$ cat src/rtl/axicb_pkg.sv
// Shared crossbar helpers: RID-to-master routing and outstanding-counter sizing.
// Latency: pure functions, no state.
// Backpressure: not applicable (no handshakes in this package).
//
// Used by both the read and write slave-side switches so that routing and
// counter sizing stay identical between the two directions.
package axicb_pkg;

    localparam int AXICB_MAX_MST  = 4;
    localparam int AXICB_MAX_ID_W = 32;

    // Width of a counter that must hold values 0..ostd_num inclusive.
    function automatic int ostd_cnt_w(input int ostd_num);
        return $clog2(ostd_num + 1);
    endfunction

    // One-hot owner of an ID. A master owns the ID when every bit of its tag
    // is set in the ID. Several tags can match the same ID (e.g. 'h30 also
    // contains 'h10 and 'h20), so the lowest index wins to keep the result
    // one-hot. All-zero result means nobody owns the ID.
    function automatic logic [AXICB_MAX_MST-1:0] rid_route(
        input logic [AXICB_MAX_ID_W-1:0] rid,
        input logic [AXICB_MAX_ID_W-1:0] mask0,
        input logic [AXICB_MAX_ID_W-1:0] mask1,
        input logic [AXICB_MAX_ID_W-1:0] mask2,
        input logic [AXICB_MAX_ID_W-1:0] mask3,
        input int                        mst_nb
    );
        logic [AXICB_MAX_MST-1:0] sel;
        sel = '0;
        if (mst_nb > 0 && (rid & mask0) == mask0)
            sel = 4'b0001;
        else if (mst_nb > 1 && (rid & mask1) == mask1)
            sel = 4'b0010;
        else if (mst_nb > 2 && (rid & mask2) == mask2)
            sel = 4'b0100;
        else if (mst_nb > 3 && (rid & mask3) == mask3)
            sel = 4'b1000;
        return sel;
    endfunction

endpackage

$ cat src/rtl/axicb_round_robin.sv
// Priority-aware round-robin arbiter: highest priority level wins, rotation among equals.
// Latency: grant is combinational from req; rotation pointer updates on the enabled cycle.
// Backpressure: none; the caller samples grant only when it asserts en.
//
// Ports: aclk/srst clock and sync active-high reset; en advances the rotation
// when any request is present; req per-requester request; grant one-hot result.
module axicb_round_robin #(
    parameter int REQ_NB        = 4,
    parameter int REQ0_PRIORITY = 0,
    parameter int REQ1_PRIORITY = 0,
    parameter int REQ2_PRIORITY = 0,
    parameter int REQ3_PRIORITY = 0
) (
    input  logic              aclk,
    input  logic              srst,
    input  logic              en,
    input  logic [REQ_NB-1:0] req,
    output logic [REQ_NB-1:0] grant
);

    localparam int IDX_W    = (REQ_NB > 1) ? $clog2(REQ_NB) : 1;
    localparam int PRIO [4] = '{REQ0_PRIORITY, REQ1_PRIORITY, REQ2_PRIORITY, REQ3_PRIORITY};

    logic [IDX_W-1:0]  last_idx;
    logic [IDX_W-1:0]  grant_idx;
    logic [REQ_NB-1:0] eligible;

    // Only requesters sitting at the highest requested priority level compete.
    always_comb begin : elig_blk
        int max_prio;
        max_prio = 0;
        eligible = '0;
        for (int i = 0; i < REQ_NB; i++)
            if (req[i] && PRIO[i] > max_prio)
                max_prio = PRIO[i];
        for (int i = 0; i < REQ_NB; i++)
            eligible[i] = req[i] && (PRIO[i] == max_prio);
    end

    // Search starts just after the last winner, so after reset (pointer at
    // the top index) requester 0 is served first.
    always_comb begin : pick_blk
        logic             found;
        logic [IDX_W-1:0] idx;
        found     = 1'b0;
        idx       = '0;
        grant     = '0;
        grant_idx = last_idx;
        for (int k = 1; k <= REQ_NB; k++) begin
            idx = IDX_W'((int'(last_idx) + k) % REQ_NB);
            if (!found && eligible[idx]) begin
                grant[idx] = 1'b1;
                grant_idx  = idx;
                found      = 1'b1;
            end
        end
    end

    always_ff @(posedge aclk) begin
        if (srst)
            last_idx <= IDX_W'(REQ_NB - 1);
        else if (en && |req)
            last_idx <= grant_idx;
    end

endmodule

$ cat src/rtl/axicb_mst_switch_rd.sv
// Slave-side read switch: arbitrates up to four master AR channels onto one slave and routes R back by RID.
// Latency: AR one cycle from request to o_arvalid (one AR per two cycles max); R path combinational.
// Backpressure: o_arready passes to the granted master only; o_rready follows the owning master's ready, unowned beats are always accepted.
//
// Ports: aclk/srst clock and sync active-high reset; i_ar* per-master AR
// (payload of master i at [i*ARCH_W+:ARCH_W]); i_r* per-master valid/ready
// with broadcast rlast/payload; o_ar*/o_r* the single slave-side interface.
module axicb_mst_switch_rd
    import axicb_pkg::*;
#(
    parameter int                  AXI_ID_W      = 8,
    parameter int                  MST_NB        = 4,
    parameter logic [AXI_ID_W-1:0] MST0_ID_MASK  = 'h10,
    parameter logic [AXI_ID_W-1:0] MST1_ID_MASK  = 'h20,
    parameter logic [AXI_ID_W-1:0] MST2_ID_MASK  = 'h30,
    parameter logic [AXI_ID_W-1:0] MST3_ID_MASK  = 'h40,
    parameter int                  MST0_PRIORITY = 0,
    parameter int                  MST1_PRIORITY = 0,
    parameter int                  MST2_PRIORITY = 0,
    parameter int                  MST3_PRIORITY = 0,
    parameter int                  OSTDREQ_NUM   = 4,
    parameter int                  ARCH_W        = 8,
    parameter int                  RCH_W         = 8
) (
    input  logic                     aclk,
    input  logic                     srst,
    input  logic [MST_NB-1:0]        i_arvalid,
    output logic [MST_NB-1:0]        i_arready,
    input  logic [MST_NB*ARCH_W-1:0] i_arch,
    output logic [MST_NB-1:0]        i_rvalid,
    input  logic [MST_NB-1:0]        i_rready,
    output logic                     i_rlast,
    output logic [RCH_W-1:0]         i_rch,
    output logic                     o_arvalid,
    input  logic                     o_arready,
    output logic [ARCH_W-1:0]        o_arch,
    input  logic                     o_rvalid,
    output logic                     o_rready,
    input  logic                     o_rlast,
    input  logic [RCH_W-1:0]         o_rch
);

    localparam int CNT_W = ostd_cnt_w(OSTDREQ_NUM);

    typedef enum logic {
        AR_IDLE,
        AR_GRANTED
    } ar_state_t;

    ar_state_t         state;
    logic [MST_NB-1:0] grant_r;
    logic [MST_NB-1:0] arb_grant;
    logic              arb_en;
    logic [CNT_W-1:0]  ostd_cnt;
    logic              ar_hs;
    logic              rlast_hs;
    logic [3:0]        route;
    logic [MST_NB-1:0] sel;
    logic              sel_hit;

    //------------------------------------------------------------------
    // AR arbitration
    //------------------------------------------------------------------
    // Arbitration stops while the slave already holds the maximum number
    // of reads, so the counter can never overflow.
    assign arb_en = (state == AR_IDLE) && (ostd_cnt < CNT_W'(OSTDREQ_NUM));

    axicb_round_robin #(
        .REQ_NB        (MST_NB),
        .REQ0_PRIORITY (MST0_PRIORITY),
        .REQ1_PRIORITY (MST1_PRIORITY),
        .REQ2_PRIORITY (MST2_PRIORITY),
        .REQ3_PRIORITY (MST3_PRIORITY)
    ) u_arbiter (
        .aclk  (aclk),
        .srst  (srst),
        .en    (arb_en),
        .req   (i_arvalid),
        .grant (arb_grant)
    );

    always_ff @(posedge aclk) begin
        if (srst) begin
            state   <= AR_IDLE;
            grant_r <= '0;
        end else begin
            case (state)
                AR_IDLE: begin
                    if (arb_en && |i_arvalid) begin
                        grant_r <= arb_grant;
                        state   <= AR_GRANTED;
                    end
                end
                AR_GRANTED: begin
                    if (ar_hs) begin
                        grant_r <= '0;
                        state   <= AR_IDLE;
                    end
                end
                default: begin
                    grant_r <= '0;
                    state   <= AR_IDLE;
                end
            endcase
        end
    end

    // Granted master is connected straight through; idle drives zeros.
    always_comb begin
        o_arvalid = 1'b0;
        o_arch    = '0;
        i_arready = '0;
        if (state == AR_GRANTED) begin
            for (int i = 0; i < MST_NB; i++) begin
                if (grant_r[i]) begin
                    o_arvalid    = i_arvalid[i];
                    o_arch       = i_arch[i*ARCH_W +: ARCH_W];
                    i_arready[i] = o_arready;
                end
            end
        end
    end

    assign ar_hs = o_arvalid & o_arready;

    //------------------------------------------------------------------
    // Outstanding read counter: one unit per burst, released on rlast
    //------------------------------------------------------------------
    assign rlast_hs = o_rvalid & o_rready & o_rlast;

    always_ff @(posedge aclk) begin
        if (srst)
            ostd_cnt <= '0;
        else if (ar_hs && !rlast_hs)
            ostd_cnt <= ostd_cnt + 1'b1;
        else if (!ar_hs && rlast_hs && ostd_cnt != '0)
            ostd_cnt <= ostd_cnt - 1'b1;
    end

    //------------------------------------------------------------------
    // R routing by RID
    //------------------------------------------------------------------
    assign route = rid_route(32'(o_rch[AXI_ID_W-1:0]),
                             32'(MST0_ID_MASK), 32'(MST1_ID_MASK),
                             32'(MST2_ID_MASK), 32'(MST3_ID_MASK),
                             MST_NB);
    assign sel     = route[MST_NB-1:0];
    assign sel_hit = |sel;

    assign i_rvalid = {MST_NB{o_rvalid}} & sel;
    assign i_rlast  = o_rlast;
    assign i_rch    = o_rch;
    // A beat nobody owns is swallowed so the slave cannot stall forever.
    assign o_rready = sel_hit ? |(sel & i_rready) : 1'b1;

endmodule

$ cat config.mk
export PLATFORM = ihp-sg13g2
export DESIGN_NAME = axicb_mst_switch_rd
export DESIGN_NICKNAME = d
export VERILOG_FILES = /design/src/rtl/axicb_pkg.sv /design/src/rtl/axicb_round_robin.sv /design/src/rtl/axicb_mst_switch_rd.sv
export SDC_FILE = /design/constraint.sdc
export NUM_CORES = 1
export LEC_CHECK = 0
export BUFFER_PORTS_ARGS = -buffer_cell sg13g2_buf_2
export CAP_MARGIN = 20
export CORE_MARGIN = 20
export CORE_UTILIZATION = 47
export DETAILED_ROUTE_END_ITERATION = 6
export GPL_ROUTABILITY_DRIVEN = 0
export GPL_TIMING_DRIVEN = 0
export HOLD_SLACK_MARGIN = 0.12
export PLACE_DENSITY = 0.78
export SYNTH_ARGS = -nofsm -noshare
export SYNTH_HDL_FRONTEND = slang
export SYNTH_SLANG_ARGS = --single-unit
$ cat constraint.sdc
create_clock -name aclk -period 1.9 [get_ports aclk]
set_clock_uncertainty 0.2 [all_clocks]
set_input_delay 0.19 -clock aclk [delete_from_list [all_inputs] [get_ports aclk]]
set_output_delay 0.19 -clock aclk [all_outputs]
set_load 0.005 [all_outputs]
Yosys cells after proc, flatten, opt, wreduce, memory -nomap -nowiden
Index checks and enable logic that the tools add are counted.

Register bits after elaboration: 10. Logic and storage cells: 111. Bits of input ports: 53. Output and inout bits: 27.

Add/subtract/negate cells: 6. Reduce and logical (&&, ||, !) cells: 25. $lt $le $gt $ge: 9. Bitwise gates (word level): 9. Multiplexer cells: 55. Equal/unequal tests: 3.

Operators by type and width (count): $mux 4 (11); $mux 8 (5); $mux 1 (23); $logic_and 1x1->1 (12); $lt 2x3->1 const B (4); $or 4x4->4 (3); $reduce_or 4->1 (3); $and 4x4->4 (2); $bmux 1 s2 (4); $demux 1 s2 (4); $ge 2x1->1 const B (4); $mux 2 (4); $pmux 4 s2 (1); $mux 3 (2); $logic_not 1->1 (5); $add 2x1->2 const B (2); $add 2x2->2 const B (2); $ne 2x1->1 const B (2); $reduce_and 2->1 (2); $reduce_bool 4->1 (1); $add 3x1->3 const B (1); $and 1x1->1 (3); $lt 3x3->1 const B (1); $reduce_bool 3->1 (1); 5 further kinds (5).

Depth between registers and ports, before layout
Gate-level depths: netlist (run 1).

Depth in word-level cells: 15. Depth in mapped cells: 8. Mapped depth without buffers: 6.

Modules after synthesis
From an unflattened synthesis (run 1), not the netlist that was laid out.

Cell total of the unflattened synthesis: 187. Area total of the unflattened synthesis: 2200.8 sq um.

By module, submodules not included: axicb_mst_switch_rd (area each 1625.7 sq um, instances 1, seq. area each 391.9 sq um, cells an instance 134); axicb_round_robin (area each 575.2 sq um, instances 1, seq. area each 98.0 sq um, cells an instance 53).

Least setup slack after synthesis (run 1)
OpenSTA, ideal clock, no wires.

Path type: input port to flip-flop. From: input i_arvalid[0]. To: register u_arbiter.last_idx[1]. Path slack: 0.656 ns. Path buffers: 1. Cell stages on the path: 7. Library setup time: 0.119 ns. Required time: 1.581 ns. Arrival: 0.925 ns. Path through: buf_16 nor2_2 and2_1 or3_2 nor3_2 mux2_1 or2_1.

Cells in the longest elaborated chain, start to end: 13. Elaborated cells on any way between the ends: 24. Classes of those cells: mux (14); reduce/logical (10).

Ends and longest elaborated chain: from (decl) (RTL line axicb_mst_switch_rd.sv:27) `input logic [MST_NB-1:0] i_arvalid,`; $bmux 1 s2 (RTL line axicb_round_robin.sv:51) `if (!found && eligible[idx]) begin`; $mux 1 (not written as such) (RTL line axicb_round_robin.sv:51); $mux 1 (RTL line axicb_round_robin.sv:51); $logic_not 1->1 (RTL line axicb_round_robin.sv:51); $logic_and 1x1->1 (RTL line axicb_round_robin.sv:51); $mux 1 (RTL line axicb_round_robin.sv:51); $logic_not 1->1 (RTL line axicb_round_robin.sv:51); $logic_and 1x1->1 (RTL line axicb_round_robin.sv:51); $mux 1 (RTL line axicb_round_robin.sv:51); $logic_not 1->1 (RTL line axicb_round_robin.sv:51); $logic_and 1x1->1 (RTL line axicb_round_robin.sv:51); $reduce_bool 4->1 (no source line); $reduce_and 2->1 (no source line); to (signal assigned) (RTL line axicb_round_robin.sv:61) `last_idx <= IDX_W'(REQ_NB - 1);`; to (signal assigned) (RTL line axicb_round_robin.sv:63) `last_idx <= grant_idx;`; to (decl) (RTL line axicb_round_robin.sv:24) `logic [IDX_W-1:0] last_idx;`.

Several ways; a longest one is shown, not always the timed one. The select of a mux whose other input is x is not followed. A chain may end at the register's enable or synchronous reset.

Final worst setup path (run 1)
From: input i_arvalid[0]. To: register ostd_cnt[2].

Cells in the longest elaborated chain, start to end: 10. Elaborated cells on any way between the ends: 12. Classes of those cells: mux (6); bitwise (1); reduce/logical (5).

Ends and longest elaborated chain: $mux 1 (*) (4 in series) (RTL line axicb_mst_switch_rd.sv:115) `if (grant_r[i]) begin`; $mux 1 (*) (RTL line axicb_mst_switch_rd.sv:113) `if (state == AR_GRANTED) begin`; $and 1x1->1 (*) (RTL line axicb_mst_switch_rd.sv:124) `assign ar_hs = o_arvalid & o_arready;`; $logic_not 1->1 (RTL line axicb_mst_switch_rd.sv:136) `else if (!ar_hs && rlast_hs && ostd_cnt != '0)`; $logic_and 1x1->1 (2 in series) (RTL line axicb_mst_switch_rd.sv:136); $reduce_bool 2->1 (no source line); to (signal assigned) (RTL line axicb_mst_switch_rd.sv:135) `ostd_cnt <= ostd_cnt + 1'b1;`; to (signal assigned) (RTL line axicb_mst_switch_rd.sv:137) `ostd_cnt <= ostd_cnt - 1'b1;`; to (decl) (RTL line axicb_mst_switch_rd.sv:54) `logic [CNT_W-1:0] ostd_cnt;`.

Mark *: on every way between the ends. The rest lies on a longest branch, timed or not.

==> run metrics, run 1 <==
most frequent cells in the layout buf_2 (76), buf_1 (26), nor2b_1 (21); CTS tree built; Via density approximately 5.5; row cnt 17; largest net degree at the start of global routing 9; die area 11800 um^2; Iteration-0 DRC Markers 103; Final Instance Area 3110 um^2; hold path start grant_r[0]; # H-tree levels 1; PwrDens 206 nW/um^2; Peak VDD IR 2.33 mV; number of clock sinks 10; die height 109 um; hold path cells 2; dpl cell area 3000 um^2; Layout Nets 337; period utilization between 90% and 100%; total global routing overflow 0; crit path kind in -> reg; RSZ-0062 raised after global routing no; Port Buf Inserts 70; Worst Setup SP i_arvalid[0]; Netlist cell types 33; Worst Path Arrival 1670 ps; sequential fraction of the synthesis area between 20% and 30%; tap cells 0; final worst slack 87.1 ps; Initial Util 50.6%; Min Hold Slack 134 ps; Worst Hold End grant_r[0]; P&R area growth vs syn 40.5%; switching share of power 27.2%; Global Route Usage Sum 7.12%; Avg WL per Cell 22.4 um; leakage slightly below 100 nW; critical path peak fanout 8; worst slew pin tran 309 ps; Synth Cell Area roughly 2200 um^2; fin. max-slew vios 0; HPWL Detailed between 5000 and 6000 um; first-pass GRT wire length 9630 um; CP startpoint kind primary input; Top delay family on crit path buffers and inverters; Crit. End Element flip-flop; post-route minimum period around 1800 ps; max_cap viols 0; fill cell count 244; hold crit path type reg -> reg; commonest non-fill, non-tap cell in the layout buf_2; Slew HR 87.7%; final number of setup-violating endpoints 0; clock latency at the later pin of the worst-skew pair roughly 160 ps; die width 109 um; yosys warns 1; share of cells above drive strength 1 31.6%; FF-to-FF End ostd_cnt[0]; CTS Buffer Depth 2; # IOs 80; Crit Reg-Reg Startpoint grant_r[2]; outcome completed; Detail Route Antenna Nets 0; register bit total from synthesis 10; Buffers & Inverters on Critical Path 5; R2R cell count 9; Psw 0.000175 W; reg-to-reg slack, setup 370 ps; Power Internal 0.000467 W; post-place setup slack 321 ps; combinational share of power 40.2%; Worst EP required 1750 ps; cts bufs inserted 3; crit path max-delay cell type dlygate4sd3_1; DRC 0; Clock Power Share 11.9%; clock-pin slew on the worst setup and hold paths 60 ps; clk root buf buf_2; worst path cell trace dlygate4sd3_1 > buf_16 > buf_1 > nand3b_1 > nand3_1 > nand4_1 > buf_4 > buf_2 > nor2b_2 > and4_1 > nor4_2; sequential share of power 47.9%; Avg Cell Area, Syn 12.1 um^2; DR vias between 1500 and 2000; cells after synthesis 183; max incr delay on CP just under 400 ps; CORE AREA 4380 um^2; fmax 0.552 GHz; max-fanout violation count 0; DRT Wirelength 6310 um; via count of the first global-routing pass between 1000 and 1500; DR pass1 iterations 4; antenna violations before repair 0; count of final hold-check violations 0; setup total negative slack 0 ps; Ant. Diodes 0
per-layer routing:
metal | routed length, um | vias to the layer above | GRT usage, %
Metal5 | 0 | - | 0
Metal4 | 89 | 0 | 0
Metal3 | 2850 | 24 | 11.4
Metal2 | 3370 | 684 | 17.9
Metal1 | - | 832 | -
synthesized netlist by cell type:
library cell,number,share of area (%)
nand2_2,1,0.49
a22oi_1,4,2.0
nor4_2,1,0.98
dfrbpq_1,10,22
nand3_1,9,3.7
nand4_1,5,2.5
inv_1,8,2.0
nor2b_1,21,8.6
tiehi,1,0.33
a221oi_1,10,6.6
a21oi_1,20,8.2
buf_1,15,4.9
buf_4,2,1.3
buf_16,2,4.1
nor2b_2,1,0.57
nor3_2,1,0.74
or2_1,4,1.6
o21ai_1,9,3.7
a21o_1,3,1.7
nand2b_1,4,1.6
buf_8,1,1.1
or3_2,1,0.66
inv_2,1,0.33
nand2_1,6,2.0
nor3_1,15,6.1
nor2_1,7,2.3
and2_1,11,4.5
buf_2,2,0.82
tielo,1,0.33
nand3b_1,2,1.1
nor2_2,2,0.98
mux2_1,1,0.82
and4_1,2,1.3
power groups by stage:
stage	sequential (W)	clock [W]	combinational, W
2_1_floorplan	0.000310	0	0.000157
3_3_place_gp	0.000311	0	0.000237
3_5_place_dp	0.000312	0	0.000248
4_1_cts	0.000307	0.0000789	0.000256
5_1_grt	0.000307	0.0000906	0.000282
6_report	0.000307	0.0000763	0.000258
cells by family (layout without fill, tap and decap cells):
| kind of cell | Yosys count | in the layout | synth area share, % |
|---|---|---|---|
| flops | 10 | 10 | 22.1 |
| buf+inv | 31 | 121 | 14.5 |
| simple gates | 93 | 93 | 39.8 |
| compound gates | 46 | 46 | 22.1 |
| mux | 1 | 1 | 0.819 |
| other cells | 2 | 11 | 0.655 |
repair_timing:
item,4_1_cts,5_1_grt
hold buffers,5,0
resized for setup,0,1
setup buffers,0,0
endpoints found under the setup margin,0,3
endpoints found under the hold margin,7,0
per-stage QoR:
stage	total power (W)	util (%)	cells
floorplan	0.000467	-	192
global placement	0.000549	66.6	262
detailed placement	0.000560	68.6	274
CTS	0.000642	71.0	282
global route	0.000680	71.1	282
finish	0.000642	71.1	282
how the worst max path moves through the flow:
stage,cells after the start,end
global route,11,ostd_cnt[0]
finish,11,ostd_cnt[2]
CTS,11,ostd_cnt[0]
detailed placement,10,ostd_cnt[2]
global placement,7,u_arbiter.last_idx[1]
floorplan,7,u_arbiter.last_idx[1]
cell type report:
cell class | instances | area (um^2) | share of cell area [%]
Buffer | 22 | 270 | 8.68
Clock buffer | 3 | 27.2 | 0.874
Inverter | 9 | 50.8 | 1.63
Multi-Input combinational cell | 140 | 1390 | 44.6
Sequential cell | 10 | 490 | 15.7
Tie cell | 11 | 79.8 | 2.56
Timing Repair Buffer | 87 | 806 | 25.9
worst min-delay path: cells and delay by family (launching register included):
kind	cells	cell delay, ps
simple gates	1	40
compound gates	1	50
flops	1	210
registers in the layout, summed over array words and instances (netlist names):
| signal | cells |
|---|---|
| state | 1 |
| ostd_cnt | 3 |
| u_arbiter.last_idx | 2 |
| grant_r | 4 |
No activity file was read; power rests on OpenSTA's default activity.
==> run 2: changes to the inputs <==
--- a/config.mk
+++ b/config.mk
@@ -13,6 +13,7 @@
 export GPL_ROUTABILITY_DRIVEN = 0
 export GPL_TIMING_DRIVEN = 0
 export HOLD_SLACK_MARGIN = 0.12
+export MAX_ROUTING_LAYER = Metal4
 export PLACE_DENSITY = 0.78
 export SYNTH_ARGS = -nofsm -noshare
 export SYNTH_HDL_FRONTEND = slang
==> run 2 against run 1 <==
  * Flip-flop and latch count is the same
  * Clock-buffer cell count is the same
  * Combinational power is essentially flat
  * Critical path type unchanged
  * Critical endpoint unchanged
==> run metrics, run 2 (same netlist as run 1, synthesis figures left out) <==
outcome completed; largest net degree at the start of global routing 9; clk root buf buf_2; first-pass GRT wire length 9630 um; leakage 97.2 nW; cts bufs inserted 3; Slew HR 87.5%; max reg flops 4; Metal4 Routed Length 140 um; max_cap viols 0; reg-to-reg slack, setup 370 ps; CORE AREA approximately 4400 um^2; antenna violations before repair 0; DR pass1 iterations 4; setup total negative slack 0 ps; FF/Latch Area 490 um^2; P&R area growth vs syn 40.5%; max incr delay on CP 390 ps; hold crit path type reg -> reg; DRC 0; Detail Route Antenna Nets 0; total global routing overflow 0; fin util around 71%; HPWL Detailed 5420 um; commonest non-fill, non-tap cell in the layout buf_2; Initial Util 50.6%; CTS tree built; crit path max-delay cell type dlygate4sd3_1; share of cells above drive strength 1 between 30% and 40%; clock-pin slew on the worst setup and hold paths 60 ps; fmax 0.551 GHz; via count of the first global-routing pass 1439; fill cell count 244; worst slew pin tran roughly 310 ps; most frequent cells in the layout buf_2 (76), buf_1 (26), nor2b_1 (21); # IOs 80; Port Buf Inserts 70; DR WL Metal3 2880 um; row cnt 17; Via density 5.50; Peak VDD IR 2.33 mV; multi-input logic area 1390 um^2; Layout Nets about 340; DR vias approximately 1600; Crit. End Element flip-flop; Iteration-0 DRC Markers 78; Largest Register grant_r; DRT Metal2 WL around 3300 um; Worst Path Arrival between 1500 and 2000 ps; biggest regs grant_r: 4 flops, ostd_cnt: 3 flops, u_arbiter.last_idx: 2 flops; Global Route Usage Sum 9.98%; final number of setup-violating endpoints 0; CP startpoint kind primary input; # H-tree levels 1; RSZ-0062 raised after global routing no; post-route minimum period 1810 ps; die height 109 um; PwrDens between 200 and 250 nW/um^2; clock latency at the later pin of the worst-skew pair 160 ps; max-fanout violation count 0; worst path cell trace dlygate4sd3_1 > buf_16 > buf_1 > nand3b_1 > nand3_1 > nand4_1 > buf_4 > buf_2 > nor2b_2 > and4_1 > nor4_2; R2R cell count 9; tap cells 0; DRT Wirelength ~6300 um; Worst EP required 1750 ps; critical path peak fanout 8; CTS Buffer Depth 2; hold path cells 2; die area 11800 um^2; crit path kind in -> reg; die width 109 um; fin. max-slew vios 0; Avg WL per Cell 22.4 um; period utilization 95.5%; count of final hold-check violations 0; Ant. Diodes 0; number of clock sinks 10
-- run 2: report_power, final --
group | internal, W | switching [W] | total (W)
sequential | 0.000300 | 0.00000721 | 0.000307
clock | 0.0000315 | 0.0000441 | 0.0000756
combinational | 0.000136 | 0.000122 | 0.000258
-- run 2: final timing paths --
path | endpoint | startpoint
max | ostd_cnt[2] | i_arvalid[0]
min | grant_r[0] | grant_r[0]
max reg2reg | ostd_cnt[0] | grant_r[2]
min reg2reg | grant_r[0] | grant_r[0]
-- run 2: through the flow --
stage          instances  setup slack, ps  area, um^2  hold slack [ps]  power (W)
2_1_floorplan        192              656        2280             99.3   0.000467
3_3_place_gp         262              500        2920              115   0.000549
3_5_place_dp         274              321        3000              118   0.000560
4_1_cts              282             53.9        3110              135   0.000642
5_1_grt              282             29.4        3110              167   0.000681
6_report             282             85.5        3110              134   0.000641
-- run 2: critical path, delay by kind of cell --
| kind | cells | cell delay, ps |
|---|---|---|
| buf+inv | 5 | 850 |
| simple gates | 6 | 610 |
-- run 2: layout make-up --
cell class	count	area share [%]
Buffer	22	8.68
Clock buffer	3	0.874
Inverter	9	1.63
Multi-Input combinational cell	140	44.6
Sequential cell	10	15.7
Tie cell	11	2.56
Timing Repair Buffer	87	25.9
-- run 2: timing repair --
action                     in CTS  in global routing
hold endpoints to repair        7                  0
hold buffers                    5                  0
setup endpoints to repair       0                  3
setup buffers                   0                  0
gates resized for setup         0                  1
-- run 2: layer usage --
metal | part of all wire (%) | GRT usage (%)
Metal3 | 46 | 11.4
Metal4 | 2.2 | 0
Metal2 | 52 | 18.1
Metal5 | 0 | -
==> run 3: changes to the inputs <==
--- a/config.mk
+++ b/config.mk
@@ -11,7 +11,6 @@
 export CORE_UTILIZATION = 47
 export DETAILED_ROUTE_END_ITERATION = 6
 export GPL_ROUTABILITY_DRIVEN = 0
-export GPL_TIMING_DRIVEN = 0
 export HOLD_SLACK_MARGIN = 0.12
 export MAX_ROUTING_LAYER = Metal4
 export PLACE_DENSITY = 0.78
==> constraint.sdc (replaced) <==
create_clock -name aclk -period 1.9 [get_ports aclk]
set_clock_uncertainty 0.2 [all_clocks]
set_input_delay 0.19 -clock aclk [delete_from_list [all_inputs] [get_ports aclk]]
set_output_delay 0.19 -clock aclk [all_outputs]
set_load 0.01 [all_outputs]
==> run 3 against run 2 <==
  * Clock-buffer cell count stayed put
  * Critical endpoint is now ostd_cnt[0]
  * Clock power is 3.3% lower
  * Core utilization is 6.8 points lower
  * Sequential share of layout area is 1.7 points higher
  * Combinational power is 13% lower
==> run metrics, run 3 (same netlist as run 1, synthesis figures left out) <==
outcome completed; clock latency at the later pin of the worst-skew pair roughly 160 ps; Initial Util 50.6%; worst path cell trace dlygate4sd3_1 > buf_2 > inv_1 > nand2_1 > nand4_1 > nor2b_2 > nor2_1 > a221oi_1; crit path max-delay cell type dlygate4sd3_1; Metal4 Routed Length 84 um; Peak VDD IR ~3.1 mV; hold crit path type reg -> reg; crit path kind in -> reg; Worst Hold End grant_r[0]; die width approximately 110 um; row cnt 17; multi-input logic area 1390 um^2; DRT Metal2 WL 2980 um; Crit. End Element flip-flop; critical path peak fanout 6; largest net degree at the start of global routing 9; Buffers & Inverters on Critical Path 3; Iteration-0 DRC Markers 103; # H-tree levels 1; FF-to-FF End ostd_cnt[0]; Worst EP required 1710 ps; R2R cell count 7; via count of the first global-routing pass between 1000 and 1500; commonest non-fill, non-tap cell in the layout buf_2; Detail Route Antenna Nets 0; CTS Buffer Depth 2; max_cap viols 0; Ant. Diodes 0; final number of setup-violating endpoints 0; Post-CTS Resized 0; most frequent cells in the layout buf_2 (71), nor2b_1 (21), a21oi_1 (20); DR WL Metal3 around 2700 um; CTS tree built; biggest regs grant_r: 4 flops, ostd_cnt: 3 flops, u_arbiter.last_idx: 2 flops; max reg flops 4; Slew HR 85.9%; DRC 0; Crit Reg-Reg Startpoint grant_r[1]; # IOs 80; Worst Path Arrival 1510 ps; CP startpoint kind primary input; Layout Nets around 310; reg-to-reg slack, setup about 350 ps; FF/Latch Area 490 um^2; DRT Wirelength 5750 um; cts bufs inserted 3; die area 11800 um^2; DR pass1 iterations 4; Largest Register grant_r; count of final hold-check violations 0; PwrDens 217 nW/um^2; Top delay family on crit path simple AND/OR/NAND/NOR gates; fill cell count 263; antenna violations before repair 0; fin. max-slew vios 0; hold path cells 2; final worst slack 209 ps; first-pass GRT wire length 9130 um; Port Buf Inserts 67; number of clock sinks 10; Avg WL per Cell 22.3 um; leakage around 110 nW; period utilization around nine tenths; RSZ-0062 raised after global routing no; HPWL Detailed 4870 um; fmax 0.591 GHz; clock-pin slew on the worst setup and hold paths 60 ps; clk root buf buf_2; Via density approximately 5.6; CORE AREA approximately 4400 um^2; post-CTS setup buffer count 0; Global Route Usage Sum 9.24%; max incr delay on CP 350 ps; setup total negative slack 0 ps; die height 109 um; worst slew pin tran between 300 and 400 ps; post-place setup slack 373 ps; post-route minimum period 1690 ps; DR vias 1437; max-fanout violation count 0; tap cells 0; Worst Setup SP i_arvalid[3]; hold path start grant_r[0]; share of cells above drive strength 1 30.6%; top sig layer Metal4; P&R area growth vs syn 27.0%; total global routing overflow 0
[run 3: worst max-delay path by stage]
stage,endpoint,depth (start not counted)
floorplan,u_arbiter.last_idx[1],7
global placement,ostd_cnt[2],7
detailed placement,ostd_cnt[0],7
CTS,ostd_cnt[0],8
global route,o_arch[2],7
finish,ostd_cnt[0],8
[run 3: area by class of cell]
class,count,area share [%]
Tie cell,11,2.84
Timing Repair Buffer,85,27.6
Multi-Input combinational cell,140,49.4
Sequential cell,10,17.4
Inverter,9,1.81
Clock buffer,3,0.967
[run 3: worst min-delay path, cell delays in order, from the launching register on]
cell	delay [ps]
dfrbpq_1	200
nand3_1	50
a21oi_1	50
[run 3: per-stage QoR]
| step | cells | power, W | hold slack, ps | area (um^2) | util [%] |
|---|---|---|---|---|---|
| 6_report | 258 | 0.000611 | 134 | 2810 | 64.3 |
| 5_1_grt | 258 | 0.000651 | 154 | 2810 | 64.3 |
| 4_1_cts | 258 | 0.000613 | 136 | 2810 | 64.3 |
| 3_5_place_dp | 251 | 0.000535 | 118 | 2720 | 62.1 |
| 3_3_place_gp | 251 | 0.000533 | 118 | 2720 | 62.1 |
| 2_1_floorplan | 192 | 0.000473 | 99.3 | 2280 | - |
[run 3: per-layer routing]
layer | track usage, % | up-vias
Metal2 | 16.6 | 632
Metal4 | 0.121 | 0
Metal1 | - | 787
Metal3 | 10.6 | 18
Metal5 | - | -
[run 3: repair_timing]
action	in CTS	in global routing
hold endpoints to repair	8	0
hold buffers	4	0
endpoints found under the setup margin	0	0
[run 3: power by group]
part	internal, W	switching [W]
sequential	0.000300	0.0000123
clock	0.0000314	0.0000416
combinational	0.000112	0.000113
